[src/rtl/pmod_clock_gen.sv]
// NUM_CH-channel square-wave divider with runtime half-period updates through a one-deep config slot.
// Define CLKGEN_SYNC_EN to add the SYNC input, which realigns every channel to phase zero.
module pmod_clock_gen #(
    parameter int NUM_CH   = 4,
    parameter int CNT_W    = 24,
    parameter int DIV_INIT = 50
) (
    input  logic              CLK,
    input  logic              RST,
    input  logic              EN,
`ifdef CLKGEN_SYNC_EN
    input  logic              SYNC,
`endif
    input  logic              CFG_VALID,
    output logic              CFG_READY,
    input  logic [3:0]        CFG_CHAN,
    input  logic [CNT_W-1:0]  CFG_DIV,
    output logic [NUM_CH-1:0] P_OUT,
    output logic [NUM_CH-1:0] TICK
);

    logic [CNT_W-1:0]  cnt_q [NUM_CH];
    logic [CNT_W-1:0]  cnt_d [NUM_CH];
    logic [CNT_W-1:0]  div_q [NUM_CH];
    logic [CNT_W-1:0]  div_d [NUM_CH];
    logic [NUM_CH-1:0] p_q, p_d;
    logic [NUM_CH-1:0] tick_q, tick_d;
    logic              pend_q, pend_d;
    logic [3:0]        pend_chan_q, pend_chan_d;
    logic [CNT_W-1:0]  pend_div_q, pend_div_d;

    logic [NUM_CH-1:0] bnd_w;
    logic [NUM_CH-1:0] hit_w;
    logic              sync_w;
    logic              cfg_fire_w;
    logic              chan_ok_w;
    logic              apply_any;

`ifdef CLKGEN_SYNC_EN
    assign sync_w = SYNC;
`else
    assign sync_w = 1'b0;
`endif

    // Handshake: a request transfers on any rising edge where CFG_VALID && CFG_READY.
    // READY is low during reset and whenever the single pending slot is occupied.
    assign CFG_READY  = !pend_q && !RST;
    assign cfg_fire_w = CFG_VALID && CFG_READY;
    assign chan_ok_w  = (int'(CFG_CHAN) < NUM_CH);

    for (genvar g = 0; g < NUM_CH; g++) begin : g_ch
        assign bnd_w[g] = (div_q[g] != '0) && (cnt_q[g] == div_q[g] - CNT_W'(1));
        assign hit_w[g] = pend_q && (pend_chan_q == 4'(g));
    end

    always_comb begin
        cnt_d       = cnt_q;
        div_d       = div_q;
        p_d         = p_q;
        tick_d      = '0;
        pend_d      = pend_q;
        pend_chan_d = pend_chan_q;
        pend_div_d  = pend_div_q;
        apply_any   = 1'b0;

        for (int k = 0; k < NUM_CH; k++) begin
            if (sync_w) begin
                cnt_d[k] = '0;
                p_d[k]   = 1'b0;
                if (hit_w[k]) begin
                    div_d[k]  = pend_div_q;
                    apply_any = 1'b1;
                end
            end else if (hit_w[k] && (div_q[k] == '0 || !EN || bnd_w[k])) begin
                // Update lands on a boundary, so the output never shows a short half-period.
                div_d[k]  = pend_div_q;
                cnt_d[k]  = '0;
                apply_any = 1'b1;
                if (!EN) begin
                    p_d[k] = p_q[k];
                end else if (pend_div_q == '0) begin
                    p_d[k] = 1'b0;
                end else if (div_q[k] != '0) begin
                    p_d[k]    = ~p_q[k];
                    tick_d[k] = 1'b1;
                end
            end else if (EN) begin
                if (div_q[k] == '0) begin
                    cnt_d[k] = '0;
                    p_d[k]   = 1'b0;
                end else if (bnd_w[k]) begin
                    cnt_d[k]  = '0;
                    p_d[k]    = ~p_q[k];
                    tick_d[k] = 1'b1;
                end else begin
                    cnt_d[k] = cnt_q[k] + CNT_W'(1);
                end
            end
        end

        if (apply_any) begin
            pend_d = 1'b0;
        end
        // Out-of-range channels are consumed without occupying the slot.
        if (cfg_fire_w && chan_ok_w) begin
            pend_d      = 1'b1;
            pend_chan_d = CFG_CHAN;
            pend_div_d  = CFG_DIV;
        end
    end

    always_ff @(posedge CLK) begin
        if (RST) begin
            for (int k = 0; k < NUM_CH; k++) begin
                cnt_q[k] <= '0;
                div_q[k] <= CNT_W'(DIV_INIT);
            end
            p_q         <= '0;
            tick_q      <= '0;
            pend_q      <= 1'b0;
            pend_chan_q <= '0;
            pend_div_q  <= '0;
        end else begin
            cnt_q       <= cnt_d;
            div_q       <= div_d;
            p_q         <= p_d;
            tick_q      <= tick_d;
            pend_q      <= pend_d;
            pend_chan_q <= pend_chan_d;
            pend_div_q  <= pend_div_d;
        end
    end

    assign P_OUT = p_q;
    assign TICK  = tick_q;

endmodule
[config.mk]
export PLATFORM = asap7
export DESIGN_NAME = pmod_clock_gen
export DESIGN_NICKNAME = d
export VERILOG_FILES = /design/src/rtl/pmod_clock_gen.sv
export SDC_FILE = /design/constraint.sdc
export NUM_CORES = 1
export LEC_CHECK = 0
export ABC_AREA = 1
export BUFFER_PORTS_ARGS = -buffer_cell BUFx3_ASAP7_75t_R
export CAP_MARGIN = 30
export CORE_UTILIZATION = 60
export CORNER = BC
export CTS_CLUSTER_DIAMETER = 50
export DETAILED_ROUTE_END_ITERATION = 8
export PLACE_DENSITY = 0.84
export SYNTH_ARGS = -nofsm -noshare
export SYNTH_HDL_FRONTEND = slang
export SYNTH_SLANG_ARGS = --single-unit
[constraint.sdc]
# times in ps, capacitances in fF
create_clock -name CLK -period 363 [get_ports CLK]
set_clock_uncertainty 15 [all_clocks]
set_input_delay 72.6 -clock CLK [delete_from_list [all_inputs] [get_ports CLK]]
set_output_delay 72.6 -clock CLK [all_outputs]
set_load 2 [all_outputs]
[asap7_excerpts/config.mk]
# From asap7/config.mk (excerpt)
# A value set with ?= is a default, which the design's own settings replace.
export DONT_USE_CELLS          = *x1p*_ASAP7* *xp*_ASAP7*
export DONT_USE_CELLS          += SDF* ICG*
export MIN_ROUTING_LAYER       ?= M2
export MIN_CLK_ROUTING_LAYER   ?= M4
export MAX_ROUTING_LAYER       ?= M7
[asap7_excerpts/tech.lef]
# From asap7/lef/asap7_tech_1x_201209.lef (excerpt)
LAYER M2
  TYPE ROUTING ;
  DIRECTION HORIZONTAL ;
  WIDTH 0.018 ;
  PITCH 0.045 0.036 ;
END M2
LAYER M3
  TYPE ROUTING ;
  DIRECTION VERTICAL ;
  PITCH 0.036 ;
  WIDTH 0.018 ;
END M3
LAYER M4
  TYPE ROUTING ;
  DIRECTION HORIZONTAL ;
  PITCH 0.048 ;
  WIDTH 0.024 ;
END M4
LAYER M5
  TYPE ROUTING ;
  DIRECTION VERTICAL ;
  PITCH 0.048 ;
  WIDTH 0.024 ;
END M5
LAYER M6
  TYPE ROUTING ;
  DIRECTION HORIZONTAL ;
  PITCH 0.064 ;
  WIDTH 0.032 ;
END M6
LAYER M7
  TYPE ROUTING ;
  DIRECTION VERTICAL ;
  PITCH 0.064 ;
  WIDTH 0.032 ;
  TYPE ROUTING ;
  DIRECTION VERTICAL ;
END M7
# From asap7/lef/asap7sc7p5t_28_R_1x_220121a.lef (excerpt)
SITE asap7sc7p5t
  CLASS CORE ;
  SIZE 0.054 BY 0.270 ;
END asap7sc7p5t
[asap7_excerpts/setRC.tcl]
# From asap7/setRC.tcl (excerpt)
# Resistance in kohm and capacitance in fF, per um of wire. Final timing uses extracted values instead.
set_layer_rc -layer M2 -resistance 4.62311E-02 -capacitance 1.84542E-01
set_layer_rc -layer M3 -resistance 3.63251E-02 -capacitance 1.53955E-01
set_layer_rc -layer M4 -resistance 2.03083E-02 -capacitance 1.89434E-01
set_layer_rc -layer M5 -resistance 1.93005E-02 -capacitance 1.71593E-01
set_layer_rc -layer M6 -resistance 1.18619E-02 -capacitance 1.76146E-01
set_layer_rc -layer M7 -resistance 1.25311E-02 -capacitance 1.47030E-01
set_wire_rc -signal -resistance 3.23151E-02 -capacitance 1.73323E-01
set_wire_rc -clock -resistance 5.13971E-02 -capacitance 1.44549E-01
[asap7_excerpts/cells.lib]
/* An excerpt, not the whole library; the values are those that the flow read. Cells: for some kinds
   of gate, the type with the most total area after synthesis of the first run. Some cells of the
   worst setup path after synthesis of the first run are included. Some of that path's arcs have
   their delay table, with only the index points near the path's slews and loads. Where several
   tables fit an arc's edges, the slowest sets its delay; tables that set no delay on this path are
   left out. Units and nominal conditions, the same in each file, are given once. Other cells,
   attributes and tables are omitted. */
/* asap7/lib/NLDM/asap7sc7p5t_AO_RVT_FF_nldm_211120.lib.gz */
library (asap7sc7p5t_AO_RVT_FF_nldm_211120) {
  delay_model : table_lookup;
  capacitive_load_unit (1,ff);
  leakage_power_unit : "1pW";
  time_unit : "1ps";
  voltage_unit : "1V";
  nom_temperature : 0;
  nom_voltage : 0.77;
  operating_conditions (PVT_0P77V_0C) {
    process : 1;
    temperature : 0;
    voltage : 0.77;
  }
  lu_table_template (delay_template_7x7_x1) {
    variable_1 : input_net_transition;
    variable_2 : total_output_net_capacitance;
  }
  cell (AOI21x1_ASAP7_75t_R) {
    area : 0.11664;
    leakage_power () {
      value : 80.7926;
    }
    pin (Y) {
      direction : output;
      function : "(!A1 * !B) + (!A2 * !B)";
      timing () {
        related_pin : "B";
        timing_sense : negative_unate;
        timing_type : combinational;
        when : "(A1 * !A2)";
        cell_rise (delay_template_7x7_x1) {
          index_1 ("5, 10, 20");
          index_2 ("0.36, 0.72, 1.44");
          values ( \
            "6.58224, 7.57425, 9.47029", \
            "8.05003, 9.04459, 10.9626", \
            "10.1169, 11.4443, 13.8547" \
          );
        }
      }
    }
    pin (A1) {
      direction : input;
      capacitance : 1.23979;
    }
    pin (A2) {
      direction : input;
      capacitance : 1.08977;
    }
    pin (B) {
      direction : input;
      capacitance : 1.24162;
    }
  }
}
/* asap7/lib/NLDM/asap7sc7p5t_INVBUF_RVT_FF_nldm_220122.lib.gz */
library (asap7sc7p5t_INVBUF_RVT_FF_nldm_211120) {
  lu_table_template (delay_template_7x7_x1) {
    variable_1 : input_net_transition;
    variable_2 : total_output_net_capacitance;
  }
  cell (BUFx4f_ASAP7_75t_R) {
    area : 0.11664;
    pin (Y) {
      direction : output;
      function : "A";
      timing () {
        related_pin : "A";
        timing_sense : positive_unate;
        timing_type : combinational;
        cell_fall (delay_template_7x7_x1) {
          index_1 ("10, 20, 40, 80");
          index_2 ("2.88, 5.76, 11.52");
          values ( \
            "14.5053, 16.6978, 20.4654", \
            "17.5658, 19.7144, 23.497", \
            "22.1217, 24.4244, 28.3201", \
            "28.497, 30.9928, 35.071" \
          );
        }
      }
    }
    pin (A) {
      direction : input;
      capacitance : 1.08995;
    }
  }
  cell (INVx1_ASAP7_75t_R) {
    area : 0.04374;
    pin (Y) {
      direction : output;
      function : "!A";
      timing () {
        related_pin : "A";
        timing_sense : negative_unate;
        timing_type : combinational;
        cell_rise (delay_template_7x7_x1) {
          index_1 ("10, 20");
          index_2 ("0.72, 1.44, 2.88");
          values ( \
            "6.61307, 8.77241, 12.5882", \
            "8.68634, 11.5546, 16.0743" \
          );
        }
      }
    }
    pin (A) {
      direction : input;
      capacitance : 0.683716;
    }
  }
}
/* asap7/lib/NLDM/asap7sc7p5t_SIMPLE_RVT_FF_nldm_211120.lib.gz */
library (asap7sc7p5t_SIMPLE_RVT_FF_nldm_250407) {
  lu_table_template (delay_template_7x7) {
    variable_1 : input_net_transition;
    variable_2 : total_output_net_capacitance;
  }
  cell (NAND2x1_ASAP7_75t_R) {
    area : 0.08748;
    cell_leakage_power : 73.0228;
    leakage_power () {
      value : 73.0228;
    }
    pin (Y) {
      direction : output;
      function : "(!A) + (!B)";
    }
    pin (A) {
      direction : input;
      capacitance : 1.07898;
    }
    pin (B) {
      direction : input;
      capacitance : 1.08055;
    }
  }
  cell (NAND2x2_ASAP7_75t_R) {
    area : 0.1458;
    pin (Y) {
      direction : output;
      function : "(!A) + (!B)";
      timing () {
        related_pin : "A";
        timing_sense : negative_unate;
        timing_type : combinational;
        cell_rise (delay_template_7x7) {
          index_1 ("20, 40, 80");
          index_2 ("5.76, 11.52");
          values ( \
            "18.7669, 26.515", \
            "24.8643, 33.517", \
            "33.5988, 44.9362" \
          );
        }
      }
    }
    pin (A) {
      direction : input;
      capacitance : 2.09909;
    }
    pin (B) {
      direction : input;
      capacitance : 2.22176;
    }
  }
  cell (NOR2x1_ASAP7_75t_R) {
    area : 0.08748;
    cell_leakage_power : 45.8729;
    leakage_power () {
      value : 45.8729;
    }
    pin (Y) {
      direction : output;
      function : "(!A * !B)";
    }
    pin (A) {
      direction : input;
      capacitance : 1.08944;
    }
    pin (B) {
      direction : input;
      capacitance : 1.10419;
    }
  }
  cell (NOR2x2_ASAP7_75t_R) {
    area : 0.1458;
    pin (Y) {
      direction : output;
      function : "(!A * !B)";
      timing () {
        related_pin : "A";
        timing_sense : negative_unate;
        timing_type : combinational;
        cell_fall (delay_template_7x7) {
          index_1 ("20, 40, 80");
          index_2 ("2.88, 5.76, 11.52");
          values ( \
            "13.02, 16.8879, 23.7455", \
            "16.8085, 21.8272, 29.9906", \
            "21.8517, 28.4557, 39.1611" \
          );
        }
      }
    }
    pin (A) {
      direction : input;
      capacitance : 2.10831;
    }
    pin (B) {
      direction : input;
      capacitance : 2.22658;
    }
  }
  cell (NOR3x1_ASAP7_75t_R) {
    area : 0.16038;
    pin (Y) {
      direction : output;
      function : "(!A * !B * !C)";
      timing () {
        related_pin : "C";
        timing_sense : negative_unate;
        timing_type : combinational;
        cell_fall (delay_template_7x7) {
          index_1 ("10, 20");
          index_2 ("0.72, 1.44, 2.88");
          values ( \
            "10.9553, 12.8397, 16.4296", \
            "13.9144, 15.9371, 19.5794" \
          );
        }
      }
    }
    pin (A) {
      direction : input;
      capacitance : 1.43523;
    }
    pin (B) {
      direction : input;
      capacitance : 1.39649;
    }
    pin (C) {
      direction : input;
      capacitance : 1.3572;
    }
  }
  cell (XOR2x2_ASAP7_75t_R) {
    area : 0.16038;
    cell_leakage_power : 157.72;
    leakage_power () {
      value : 157.72;
    }
    pin (Y) {
      direction : output;
      function : "(A * !B) + (!A * B)";
    }
    pin (A) {
      direction : input;
      capacitance : 0.995826;
    }
    pin (B) {
      direction : input;
      capacitance : 1.08174;
    }
  }
}
/* asap7/lib/NLDM/asap7sc7p5t_SEQ_RVT_FF_nldm_220123.lib */
library (asap7sc7p5t_SEQ_RVT_FF_nldm_220123) {
  lu_table_template (delay_template_7x7) {
    variable_1 : input_net_transition;
    variable_2 : total_output_net_capacitance;
  }
  cell (DFFHQNx1_ASAP7_75t_R) {
    area : 0.2916;
    leakage_power () {
      value : 150.698;
    }
    pin (QN) {
      direction : output;
      function : "IQN";
      timing () {
        related_pin : "CLK";
        timing_sense : non_unate;
        timing_type : rising_edge;
        cell_fall (delay_template_7x7) {
          index_1 ("5, 10, 20");
          index_2 ("2.88, 5.76");
          values ( \
            "41.5655, 50.4255", \
            "43.095, 51.954", \
            "45.8049, 54.6668" \
          );
        }
      }
    }
    pin (CLK) {
      direction : input;
      capacitance : 0.52201;
    }
    pin (D) {
      direction : input;
      capacitance : 0.62135;
    }
    ff (IQN,IQNN) {
      clocked_on : "CLK";
      next_state : "!D";
    }
  }
}
The excerpt's cells in the synthesized netlist of the first run --
Cells by type:
- DFFHQNx1 | count 229, area of all instances 66.776 sq um
- NAND2x1 | count 285, area of all instances 24.932 sq um
- XOR2x2 | count 140, area of all instances 22.453 sq um
- NOR2x1 | count 246, area of all instances 21.520 sq um
- AOI21x1 | count 156, area of all instances 18.196 sq um
- INVx1 | count 242, area of all instances 10.585 sq um
- NOR3x1 | count 32, area of all instances 5.132 sq um
- NAND2x2 | count 17, area of all instances 2.479 sq um
- NOR2x2 | count 11, area of all instances 1.604 sq um
- BUFx4f | count 7, area of all instances 0.816 sq um
- types not in the excerpt (24) | count 658, area of all instances 70.421 sq um
- total | count 2023, area of all instances 244.915 sq um

Slew, load and delay along the worst setup path after synthesis of the first run --
No wires, ideal clock.
Launch: kind register to register, clock arrival at the launching flip-flop 0.0 ps
Arc by arc:
- DFFHQNx1 | pins CLK to QN, edge in and out rise to fall, input transition 0.0 ps, load 4.44 fF, arc delay 44.8 ps, output arrival 44.8 ps
- NAND2x2 | pins B to Y, edge in and out fall to rise, input transition 32.1 ps, load 4.95 fF, arc delay 19.3 ps, output arrival 64.1 ps
- NOR2x2 | pins A to Y, edge in and out rise to fall, input transition 24.5 ps, load 10.66 fF, arc delay 24.1 ps, output arrival 88.2 ps
- NAND2x2 | pins A to Y, edge in and out fall to rise, input transition 33.2 ps, load 6.22 fF, arc delay 23.4 ps, output arrival 111.6 ps
- NOR2x2 | pins A to Y, edge in and out rise to fall, input transition 28.7 ps, load 4.08 fF, arc delay 16.5 ps, output arrival 128.1 ps
- NAND2x1 | pins B to Y, edge in and out fall to rise, input transition 19.0 ps, load 3.42 fF, arc delay 18.4 ps, output arrival 146.5 ps
- NAND2x1 | pins B to Y, edge in and out rise to fall, input transition 25.5 ps, load 1.73 fF, arc delay 11.4 ps, output arrival 157.9 ps
- INVx1 | pins A to Y, edge in and out fall to rise, input transition 15.0 ps, load 2.36 fF, arc delay 12.8 ps, output arrival 170.7 ps
- NOR3x1 | pins C to Y, edge in and out rise to fall, input transition 17.5 ps, load 1.05 fF, arc delay 14.1 ps, output arrival 184.8 ps
- NAND2x1 | pins A to Y, edge in and out fall to rise, input transition 15.6 ps, load 1.10 fF, arc delay 12.2 ps, output arrival 197.0 ps
- NOR2x1 | pins B to Y, edge in and out rise to fall, input transition 13.7 ps, load 1.24 fF, arc delay 9.3 ps, output arrival 206.3 ps
- AOI21x1 | pins A1 to Y, edge in and out fall to rise, input transition 12.6 ps, load 3.68 fF, arc delay 16.6 ps, output arrival 222.9 ps
- AOI21x1 | pins A2 to Y, edge in and out rise to fall, input transition 28.5 ps, load 2.99 fF, arc delay 14.7 ps, output arrival 237.6 ps
- BUFx4f | pins A to Y, edge in and out fall to fall, input transition 21.9 ps, load 7.50 fF, arc delay 21.3 ps, output arrival 258.9 ps
- BUFx4f | pins A to Y, edge in and out fall to fall, input transition 13.0 ps, load 6.12 fF, arc delay 17.8 ps, output arrival 276.7 ps
- AO21x1 | pins A1 to Y, edge in and out fall to fall, input transition 11.0 ps, load 1.24 fF, arc delay 17.6 ps, output arrival 294.4 ps
- AOI21x1 | pins B to Y, edge in and out fall to rise, input transition 10.1 ps, load 0.62 fF, arc delay 8.8 ps, output arrival 303.2 ps
At the end point: data arrival time 303.2 ps, required time 332.9 ps, path slack 29.7 ps

==> results.yml, run 1 <==
clock_network:
  clkTransAtPathRegs_ps: 12
  htree_levels: 1
  cts_sinks: 229
  cts_root_buf: "BUFx4"
  cts-buffers-inserted: 27
  tritoncts: "done"
  clock_path_buffers: 3
  clk_latency_ps: 76
worst_setup_path:
  cp-start-kind: "flip-flop"
  reg2reg_to: "cnt_q[67]$_SDFFE_PP0P_"
  slowest_stage: "DFFHQNx2"
  endpoint_kind: "flip-flop"
  path_delay_family: "simple AND/OR/NAND/NOR gates"
  cp_max_fo: 14
  path_class: "flip-flop to flip-flop"
  crit_chain: "NAND2x2 > NOR2x2 > NAND2x2 > NOR2x2 > NAND2x1 > NAND2x1 > INVx1 > NOR3x1 > NAND2x1 > NOR2x1 > AOI21x1 > AOI21x1 > INVx2 > BUFx3 > NAND2x2 > AOI211x1"
  r2r-start: "div_q[49]$_SDFFE_PP1P_"
  crit_path_max_incr_delay_ps: 50
  r2r_cells: 16
  cp_data_arrival_time_ps: 398
  required_ps: 410
  path_buf_inv: 3
  r2r_setup_slack_ps: 12
floorplan:
  rows: 74
  initial_core_util_pct: 60.86
  die_y_um: 22.20
  die-area_um2: 493.0
  die_w_um: 22.20
  core-area_um2: 402.4
  design.portCount: 41
layout:
  num-fill-cells: 1954
  num-nets-final: 2133
  area_delta_synth_final_pct: 6.780
  multi_input_area_um2: 159.9
  seq_area_um2: 66.81
  stdcell_count: 2266
  layout-drive-gt1-share_pct: 25.12
  diodes: 0
status:
  outcome: "finished, final reports clean"
power:
  fin_total_pwr_mw: 2.054
  ir_drop_uv: 3054
  powerDensity_nw_per_um2: 7854
  leakagePower_nw: 178.8
synth:
  synth_fa_ha_area_share_pct: 0
  synth_cell_types: 34
  syn-cell-area_um2: 244.9
  synthXorXnorAreaFrac_pct: 12.64
  synth_top_flop_cell: "DFFHQNx1"
  ys_top_cells_by_count: "NAND2x1 (285), NOR2x1 (246), INVx1 (242), DFFHQNx1 (229), AOI21x1 (156)"
  synthTopCellsByArea: "DFFHQNx1 (27%), NAND2x1 (10%), XOR2x2 (9.2%)"
  synthArstFlopShare_pct: 0
  synth_comb_area_leader: "simple AND/OR/NAND/NOR gates"
  synth_warnings: 1
  synth_cells: 2023
  synthSimpleGateAreaFrac_pct: 33.16
  synth_nets: 2055
  synth_top_area_share_pct: 27.27
  yosys.area.top_type: "DFFHQNx1"
  synth-compound-area-share_pct: 19.48
  syn_area_per_cell_um2: 0.1211
  yosysMostFrequentCell: "NAND2x1"
  ys_ff_latch: 229
  ys_seq_area_share_pct: 27.27
timing:
  max_freq_mhz: 2852
  min_period_ps: 350.6
  maxSlewHeadroom_pct: 40.18
  final.setup.worst_slack_ps: 12.36
  finalSetupViolations: 0
  finalMaxSlewViolations: 0
  worst_pin_slew_ps: 191.4
  period_share_pct: 96.60
  finalHoldViolCount: 0
detailed_routing:
  wl_m4_um: 428
  first_pass_iters: 4
  drt-total-wl_um: 4730
  drcViolationCount: 0
  drt_iter0_markers: 277
  maxUsedRoutingLayer: "M5"
  via_per_inst: 7.302
  ant_nets: 0
  route.detailed.wl_per_inst_um: 2.087
  wl_m2_um: 1694
  dr_total_vias: 16550
  wl_m3_um: 2534
place:
  pre_cts_slack_ps: 5.796
  placedCellCount: 2184
  dpl.hpwl_um: 3645
  port_buffers: 40
  gp_congestion: 0.5709
min_path:
  min_from: "CFG_DIV[11]"
  hold_class: "input pin to flip-flop"
  min_to: "pend_div_q[11]$_SDFFE_PP0P_"
  min_path_cells: 3
global_routing:
  grt_pass1_vias: 15510
  grt_max_degree: 77
  grt_usage_pct: 11.62
  grt_pass1_wl_um: 7531
  grt-ovfl-total: 0
run:
  maxCapViolCount: 0
final cells by class:
class,instances,area share [%]
inverter,248,4.215
timing repair buffer,138,4.728
clock inverter,1,0.02788
clock buffer,45,2.676
sequential,229,25.55
multi-input combinational,1457,61.16
tap,148,1.650
stage by stage:
stage,TNS (ps),util [%],instance area (µm²),hold WS [ps]
final,0,64.98,261.5,12.49
after CTS,0,64.66,260.2,0.05017
after global placement,0,62.48,251.5,24.07
after global routing,-1.181,64.98,261.5,7.207
after floorplan,0,-,244.9,22.92
after detailed placement,0,62.48,251.5,24.50
logic make-up (layout without fill, tap and decap cells):
logic type / Yosys count / count (layout)
compound gates: 433 / 433
xor+xnor: 193 / 193
buf+inv: 337 / 432
flops: 229 / 229
simple gates: 831 / 831
cell usage in the layout (no fill, tap or decap), types with 20 or more instances in the layout:
cell type / count
OA21x2: 38
AND2x2: 40
INVx1: 239
OR4x1: 22
XNOR2x2: 52
XOR2x2: 140
BUFx3: 100
AND4x1: 51
NAND2x1: 284
AOI21x1: 156
OAI21x1: 60
DFFHQNx1: 227
NOR3x1: 32
AO21x1: 123
AND3x1: 58
BUFx2: 33
OA211x2: 30
BUFx8: 24
NAND3x1: 37
AOI211x1: 20
NOR2x1: 246
power by group:
| group | switching (mW) | internal (mW) |
|---|---|---|
| clock network | 0.350 | 0.488 |
| logic | 0.130 | 0.0954 |
| registers | 0.0205 | 0.970 |
layer usage:
| layer | vias up | global-route usage (%) |
|---|---|---|
| M7 | - | 0 |
| M6 | 0 | 0 |
| M5 | 0 | 1.497 |
| M4 | 78 | 2.308 |
| M3 | 779 | 26.11 |
| M2 | 8962 | 25.93 |
| M1 | 6728 | - |
state kept, by name (all words and copies together), names as in the netlist:
| signal | count |
|---|---|
| pend_q | 1 |
| cnt_q | 96 |
| TICK | 4 |
| P_OUT | 4 |
| pend_chan_q | 4 |
| pend_div_q | 24 |
| div_q | 96 |
worst reg2reg max path, stage delays in order (launching register included):
cell      delay (ps)
DFFHQNx2          50
NAND2x2           19
NOR2x2            21
NAND2x2           22
NOR2x2            18
NAND2x1           21
NAND2x1           13
INVx1             15
NOR3x1            15
NAND2x1           13
NOR2x1            10
AOI21x1           14
AOI21x1           14
INVx2             10
BUFx3             23
NAND2x2           25
AOI211x1          17
how the worst max path moves through the flow:
stage,to,cells past startpoint,start
floorplan,div_q[60]$_SDFFE_PP0P_,16,div_q[49]$_SDFFE_PP1P_
global placement,div_q[24]$_SDFFE_PP0P_,15,div_q[27]$_SDFFE_PP0P_
detailed placement,div_q[26]$_SDFFE_PP0P_,15,div_q[27]$_SDFFE_PP0P_
CTS,div_q[31]$_SDFFE_PP0P_,15,div_q[27]$_SDFFE_PP0P_
global route,cnt_q[67]$_SDFFE_PP0P_,16,div_q[49]$_SDFFE_PP1P_
finish,cnt_q[67]$_SDFFE_PP0P_,16,div_q[49]$_SDFFE_PP1P_
repair_timing:
action | in CTS | in global routing
hold buffers | 23 | 3
gates resized for setup | 0 | 7
endpoints found under the hold margin | 23 | 3
endpoints found under the setup margin | 0 | 63
setup buffers | 0 | 10
Power figures use the tool's default switching activity.
==> inputs of run 2 (changes only) <==
==> constraint.sdc (replaced) <==
# times in ps, capacitances in fF
create_clock -name CLK -period 400 [get_ports CLK]
set_clock_uncertainty 15 [all_clocks]
set_input_delay 80 -clock CLK [delete_from_list [all_inputs] [get_ports CLK]]
set_output_delay 80 -clock CLK [all_outputs]
set_load 2 [all_outputs]
==> run 2 against run 1 <==
Net effect: critical path depth decreased by 2; design area decreased by 2.4%; hold slack got worse by 5.1 ps; combinational power decreased by 14%; count of clock-buffer cells in the layout increased by 2; setup slack improved by 9.2 ps; fmax decreased by 7.3%; wire length decreased by 1.3%; sequential share of layout area increased by 0.63 points; flip-flop and latch count unchanged; sequential power decreased by 9.1%; clock power decreased by 10%; critical endpoint is now div_q[7]$_SDFFE_PP0P_; highest routed layer unchanged.
==> results.yml, run 2 (synthesized netlist as in run 1, its figures left out) <==
floorplan:
  die_w_um: 22.20
  design.portCount: 41
  die-area_um2: 493.0
  initial_core_util_pct: 60.86
  rows: 74
  die_y_um: 22.20
  core-area_um2: 402.4
power:
  switching_power_mw: 0.4615
  fin_total_pwr_mw: 1.844
  ir_drop_uv: 3340
  p_int_mw: 1.383
  switching_share_pct: 25.02
  power_frac_seq_pct: 48.8
  leakagePower_nw: 170.1
  pwr-share-clk_pct: 40.7
  p_comb_share_pct: 10.4
  powerDensity_nw_per_um2: 7229
clock_network:
  htree_levels: 1
  cts-buffers-inserted: 28
  cts_root_buf: "BUFx4"
  cts_resized: 0
  cts_sinks: 229
  tritoncts: "done"
  clkTransAtPathRegs_ps: 13
  postCtsSetupBuffers: 0
  clk_latency_ps: 77
  clock_path_buffers: 3
  hold_buffers: 0
worst_setup_path:
  endpoint_kind: "flip-flop"
  path_buf_inv: 3
  cp_max_fo: 32
  cp-start-kind: "flip-flop"
  required_ps: 447
  cp_data_arrival_time_ps: 425
  path_class: "flip-flop to flip-flop"
  crit_chain: "NAND2x2 > NOR2x2 > NAND2x2 > NOR2x2 > NAND2x1 > XOR2x2 > OAI21x1 > NOR3x1 > AOI21x1 > AOI21x1 > BUFx6f > INVx1 > BUFx3 > AOI21x1"
  crit_path_max_incr_delay_ps: 52
  path_delay_family: "simple AND/OR/NAND/NOR gates"
  cp_common_cell: "AOI21x1"
  slowest_stage: "DFFHQNx1"
place:
  placed_cell_area_um2: 247.8
  port_buffers: 40
  dpl.hpwl_um: 3611
  pre_cts_slack_ps: 30.54
  gp_congestion: 0.5772
  placedCellCount: 2145
timing:
  period_share_pct: 94.61
  final.setup.worst_slack_ps: 21.56
  maxSlewHeadroom_pct: 45.62
  finalSetupViolations: 0
  fin_setup_tns_ps: 0
  min_period_ps: 378.4
  whs_ps: 7.409
  rsz0062_at_grt: "false"
  worst_pin_slew_ps: 174.0
  finalMaxSlewViolations: 0
  max_freq_mhz: 2642
  finalHoldViolCount: 0
detailed_routing:
  wl_m2_um: 1756
  route.detailed.wl_per_inst_um: 2.127
  via_per_inst: 7.429
  first_pass_iters: 5
  wl_m3_um: 2435
  wl_m4_um: 405
  drcViolationCount: 0
  drt-total-wl_um: 4669
  drt_iter0_markers: 292
  dr_total_vias: 16310
  ant_nets: 0
  maxUsedRoutingLayer: "M5"
global_routing:
  grt_pass1_vias: 15420
  grt_pass1_wl_um: 7466
  grt_max_degree: 70
  grt-ovfl-total: 0
  grt_usage_pct: 11.50
layout:
  diodes: 0
  area_delta_synth_final_pct: 4.167
  most-common-layout-cells: "NAND2x1 (285), NOR2x1 (246), INVx1 (240)"
  fin_area_um2: 255.1
  layout_commonest_cell: "NAND2x1"
  reg_top3: "cnt_q (96), div_q (96), pend_div_q (24)"
  stdcell_count: 2195
  num-fill-cells: 1951
  layout-drive-gt1-share_pct: 22.33
  final_util_pct: 63.39
  num-nets-final: 2059
status:
  outcome: "finished, final reports clean"
run:
  maxCapViolCount: 0
min_path:
  hold_class: "input pin to flip-flop"
[run 2: changes by cell type in the layout (fill, tap and decap cells not counted), moves of 2 or more]
cell      before  now
BUFx12         6    2
BUFx6f        11    6
INVx3          1    3
BUFx3        100   57
BUFx8         24   26
BUFx4f         6    8
DFFHQNx2       2    0
BUFx2         33    8
DFFHQNx1     227  229
[run 2: power by group through the flow]
stage	registers (mW)	logic (mW)	clock network, mW
final	0.901	0.193	0.751
after global routing	0.900	0.200	0.787
after CTS	0.901	0.192	0.754
after detailed placement	0.928	0.191	0
after global placement	0.928	0.189	0
after floorplan	0.922	0.170	0
[run 2: worst paths after layout]
kind                            cells past startpoint  slack (ps)                   start                         end
worst max-delay path                               14          22   div_q[0]$_SDFFE_PP0P_       div_q[7]$_SDFFE_PP0P_
worst min-delay path                                2           7              CFG_DIV[7]  pend_div_q[7]$_SDFFE_PP0P_
worst max register to register                     14          22   div_q[0]$_SDFFE_PP0P_       div_q[7]$_SDFFE_PP0P_
worst min register to register                      1          25  div_q[57]$_SDFFE_PP0P_      div_q[57]$_SDFFE_PP0P_
[run 2: worst register-to-register path: stages, from the launching register on]
cell,delay [ps]
DFFHQNx1,52
NAND2x2,22
NOR2x2,20
NAND2x2,26
NOR2x2,21
NAND2x1,24
XOR2x2,31
OAI21x1,10
NOR3x1,11
AOI21x1,16
AOI21x1,20
BUFx6f,26
INVx1,18
BUFx3,33
AOI21x1,18
[run 2: per-layer routing]
metal | vias to the layer above | track usage [%]
M1 | 6584 | -
M2 | 8939 | 26.07
M3 | 718 | 25.22
M4 | 65 | 2.515
M5 | 0 | 1.604
M6 | 0 | 0
M7 | - | 0
[run 2: final cells by class]
| cell class | instances | area, µm² | area share, % |
|---|---|---|---|
| sequential | 229 | 66.78 | 26.17 |
| timing repair buffer | 63 | 5.861 | 2.297 |
| tap | 148 | 4.316 | 1.692 |
| inverter | 248 | 10.98 | 4.303 |
| clock buffer | 47 | 6.838 | 2.680 |
| multi-input combinational | 1457 | 159.9 | 62.67 |
| clock inverter | 3 | 0.4666 | 0.1829 |
==> inputs of run 3 (changes only) <==
--- a/config.mk
+++ b/config.mk
@@ -12,6 +12,7 @@
 export CORNER = BC
 export CTS_CLUSTER_DIAMETER = 50
 export DETAILED_ROUTE_END_ITERATION = 8
+export GPL_TIMING_DRIVEN = 0
 export PLACE_DENSITY = 0.84
 export SYNTH_ARGS = -nofsm -noshare
 export SYNTH_HDL_FRONTEND = slang
==> run 3 against run 2 <==
Net effect: cell count grew 3.0%; clock power grew 9.1%; total power grew 4.4%; via count grew 6.7%; flip-flop and latch count is the same; critical path type unchanged; combinational power grew 7%; count of clock-buffer cells in the layout shrank 1; non-clock buffer count grew 66; register-to-register slack is essentially flat; design area grew 2.2%.
==> results.yml, run 3 (synthesized netlist as in run 1, its figures left out) <==
clock_network:
  tritoncts: "done"
  hold_buffers: 0
  clk_latency_ps: 78
  clock_path_buffers: 3
  htree_levels: 1
  cts_sinks: 229
  postCtsSetupBuffers: 0
  cts_root_buf: "BUFx4"
  cts_resized: 0
  clkTransAtPathRegs_ps: 13
  cts-buffers-inserted: 28
layout:
  fin_area_um2: 260.7
  most-common-layout-cells: "NAND2x1 (285), NOR2x1 (246), INVx1 (242)"
  multi_input_area_um2: 159.9
  layout_commonest_cell: "NAND2x1"
  layout-drive-gt1-share_pct: 24.66
  num-fill-cells: 2000
  num-nets-final: 2125
  diodes: 0
  seq_area_um2: 66.78
  reg_top3: "cnt_q (96), div_q (96), pend_div_q (24)"
  area_delta_synth_final_pct: 6.453
floorplan:
  die-area_um2: 493.0
  die_w_um: 22.20
  die_y_um: 22.20
  rows: 74
  initial_core_util_pct: 60.86
  core-area_um2: 402.4
  design.portCount: 41
detailed_routing:
  ant_nets: 0
  wl_m3_um: 2767
  wl_m2_um: 1914
  via_per_inst: 7.697
  dr_total_vias: 17400
  first_pass_iters: 4
  drt_iter0_markers: 347
  wl_m4_um: 581
  drt-total-wl_um: 5373
  drcViolationCount: 0
  route.detailed.wl_per_inst_um: 2.376
place:
  port_buffers: 40
  dpl.hpwl_um: 4155
  gp_congestion: 0.6039
  placed_cell_area_um2: 252.7
worst_setup_path:
  path_delay_family: "simple AND/OR/NAND/NOR gates"
  required_ps: 451
  endpoint_kind: "flip-flop"
  r2r-start: "div_q[49]$_SDFFE_PP1P_"
  r2r_cells: 16
  cp-start-kind: "flip-flop"
  crit_chain: "NAND2x2 > NOR2x2 > NAND2x2 > NOR2x2 > NAND2x1 > NAND2x1 > INVx1 > NOR3x1 > NAND2x1 > NOR2x1 > AOI21x1 > AOI21x1 > BUFx4f > BUFx4f > AO21x1 > AOI21x1"
  slowest_stage: "DFFHQNx1"
  path_buf_inv: 3
  reg2reg_to: "div_q[61]$_SDFFE_PP0P_"
  crit_path_max_incr_delay_ps: 53
  cp_data_arrival_time_ps: 428
  r2r_setup_slack_ps: 23
  cp_max_fo: 10
  path_class: "flip-flop to flip-flop"
global_routing:
  grt_usage_pct: 13.15
  grt_max_degree: 14
  grt_pass1_vias: 15880
  grt-ovfl-total: 0
  grt_pass1_wl_um: 8228
timing:
  finalMaxSlewViolations: 0
  fin_setup_tns_ps: 0
  finalSetupViolations: 0
  max_freq_mhz: 2652
  finalHoldViolCount: 0
  maxSlewHeadroom_pct: 72.11
  min_period_ps: 377.1
  worst_pin_slew_ps: 89.26
  rsz0062_at_grt: "false"
  period_share_pct: 94.26
power:
  ir_drop_uv: 2780
  leakagePower_nw: 175.6
  powerDensity_nw_per_um2: 7387
min_path:
  min_path_cells: 2
  min_from: "CFG_DIV[8]"
  min_to: "pend_div_q[8]$_SDFFE_PP0P_"
  hold_class: "input pin to flip-flop"
status:
  outcome: "finished, final reports clean"
run:
  maxCapViolCount: 0
run 3: changes by cell type in the layout (fill, tap and decap cells not counted), moves of 2 or more:
cell	change
BUFx3	-7
BUFx4f	+10
BUFx2	+61
INVx2	-2
INVx1	+2
run 3: metrics by stage:
stage                     instances  worst slack (ps)  utilization (%)  power (mW)  hold slack [ps]
after floorplan                2023             66.70                -       1.092            22.92
after global placement         2211             31.20            62.80       1.129            24.41
after detailed placement       2211             27.00            62.80       1.131            25.20
after CTS                      2261             29.79            64.79       1.921            3.893
after global routing           2261             11.14            64.79       1.960           0.6366
final                          2261             22.94            64.79       1.926            6.226
run 3: how the worst max path moves through the flow:
stage / startpoint / to / cells past startpoint
2_1_floorplan: div_q[49]$_SDFFE_PP1P_ / div_q[60]$_SDFFE_PP0P_ / 16
3_3_place_gp: div_q[8]$_SDFFE_PP0P_ / cnt_q[15]$_SDFFE_PP0P_ / 14
3_5_place_dp: div_q[8]$_SDFFE_PP0P_ / cnt_q[15]$_SDFFE_PP0P_ / 14
4_1_cts: div_q[8]$_SDFFE_PP0P_ / cnt_q[15]$_SDFFE_PP0P_ / 14
5_1_grt: div_q[1]$_SDFFE_PP1P_ / cnt_q[10]$_SDFFE_PP0P_ / 14
6_report: div_q[49]$_SDFFE_PP1P_ / div_q[61]$_SDFFE_PP0P_ / 16
run 3: power breakdown:
part           switching [mW]  internal, mW  total, mW  leakage [nW]
clock                   0.345         0.474      0.819          6.63
sequential             0.0196         0.880      0.900          37.2
combinational           0.124        0.0833      0.207           132
run 3: layer usage:
layer / global-route usage (%) / vias up / share of wire [%]
M1: - / 6714 / -
M2: 29.60 / 9574 / 36
M3: 28.72 / 1008 / 51
M4: 3.120 / 102 / 11
M5: 1.977 / 4 / 2.0
M6: 0 / 0 / 0.056
M7: 0 / - / 0
run 3: layout make-up:
type                            instances  share of cell area [%]
Timing Repair Buffer                   40                   1.342
Inverter                              248                   4.200
Clock inverter                          4                  0.2181
Tap cell                              148                   1.655
Buffer                                 89                   2.802
Sequential cell                       229                   25.61
Multi-Input combinational cell       1457                   61.32
Clock buffer                           46                   2.846
run 3: worst reg2reg max path, delay by kind of cell, from the launching register on:
kind,cells,stage delay [ps]
compound gates,4,71
simple gates,9,166
flops,1,53
buf+inv,3,62
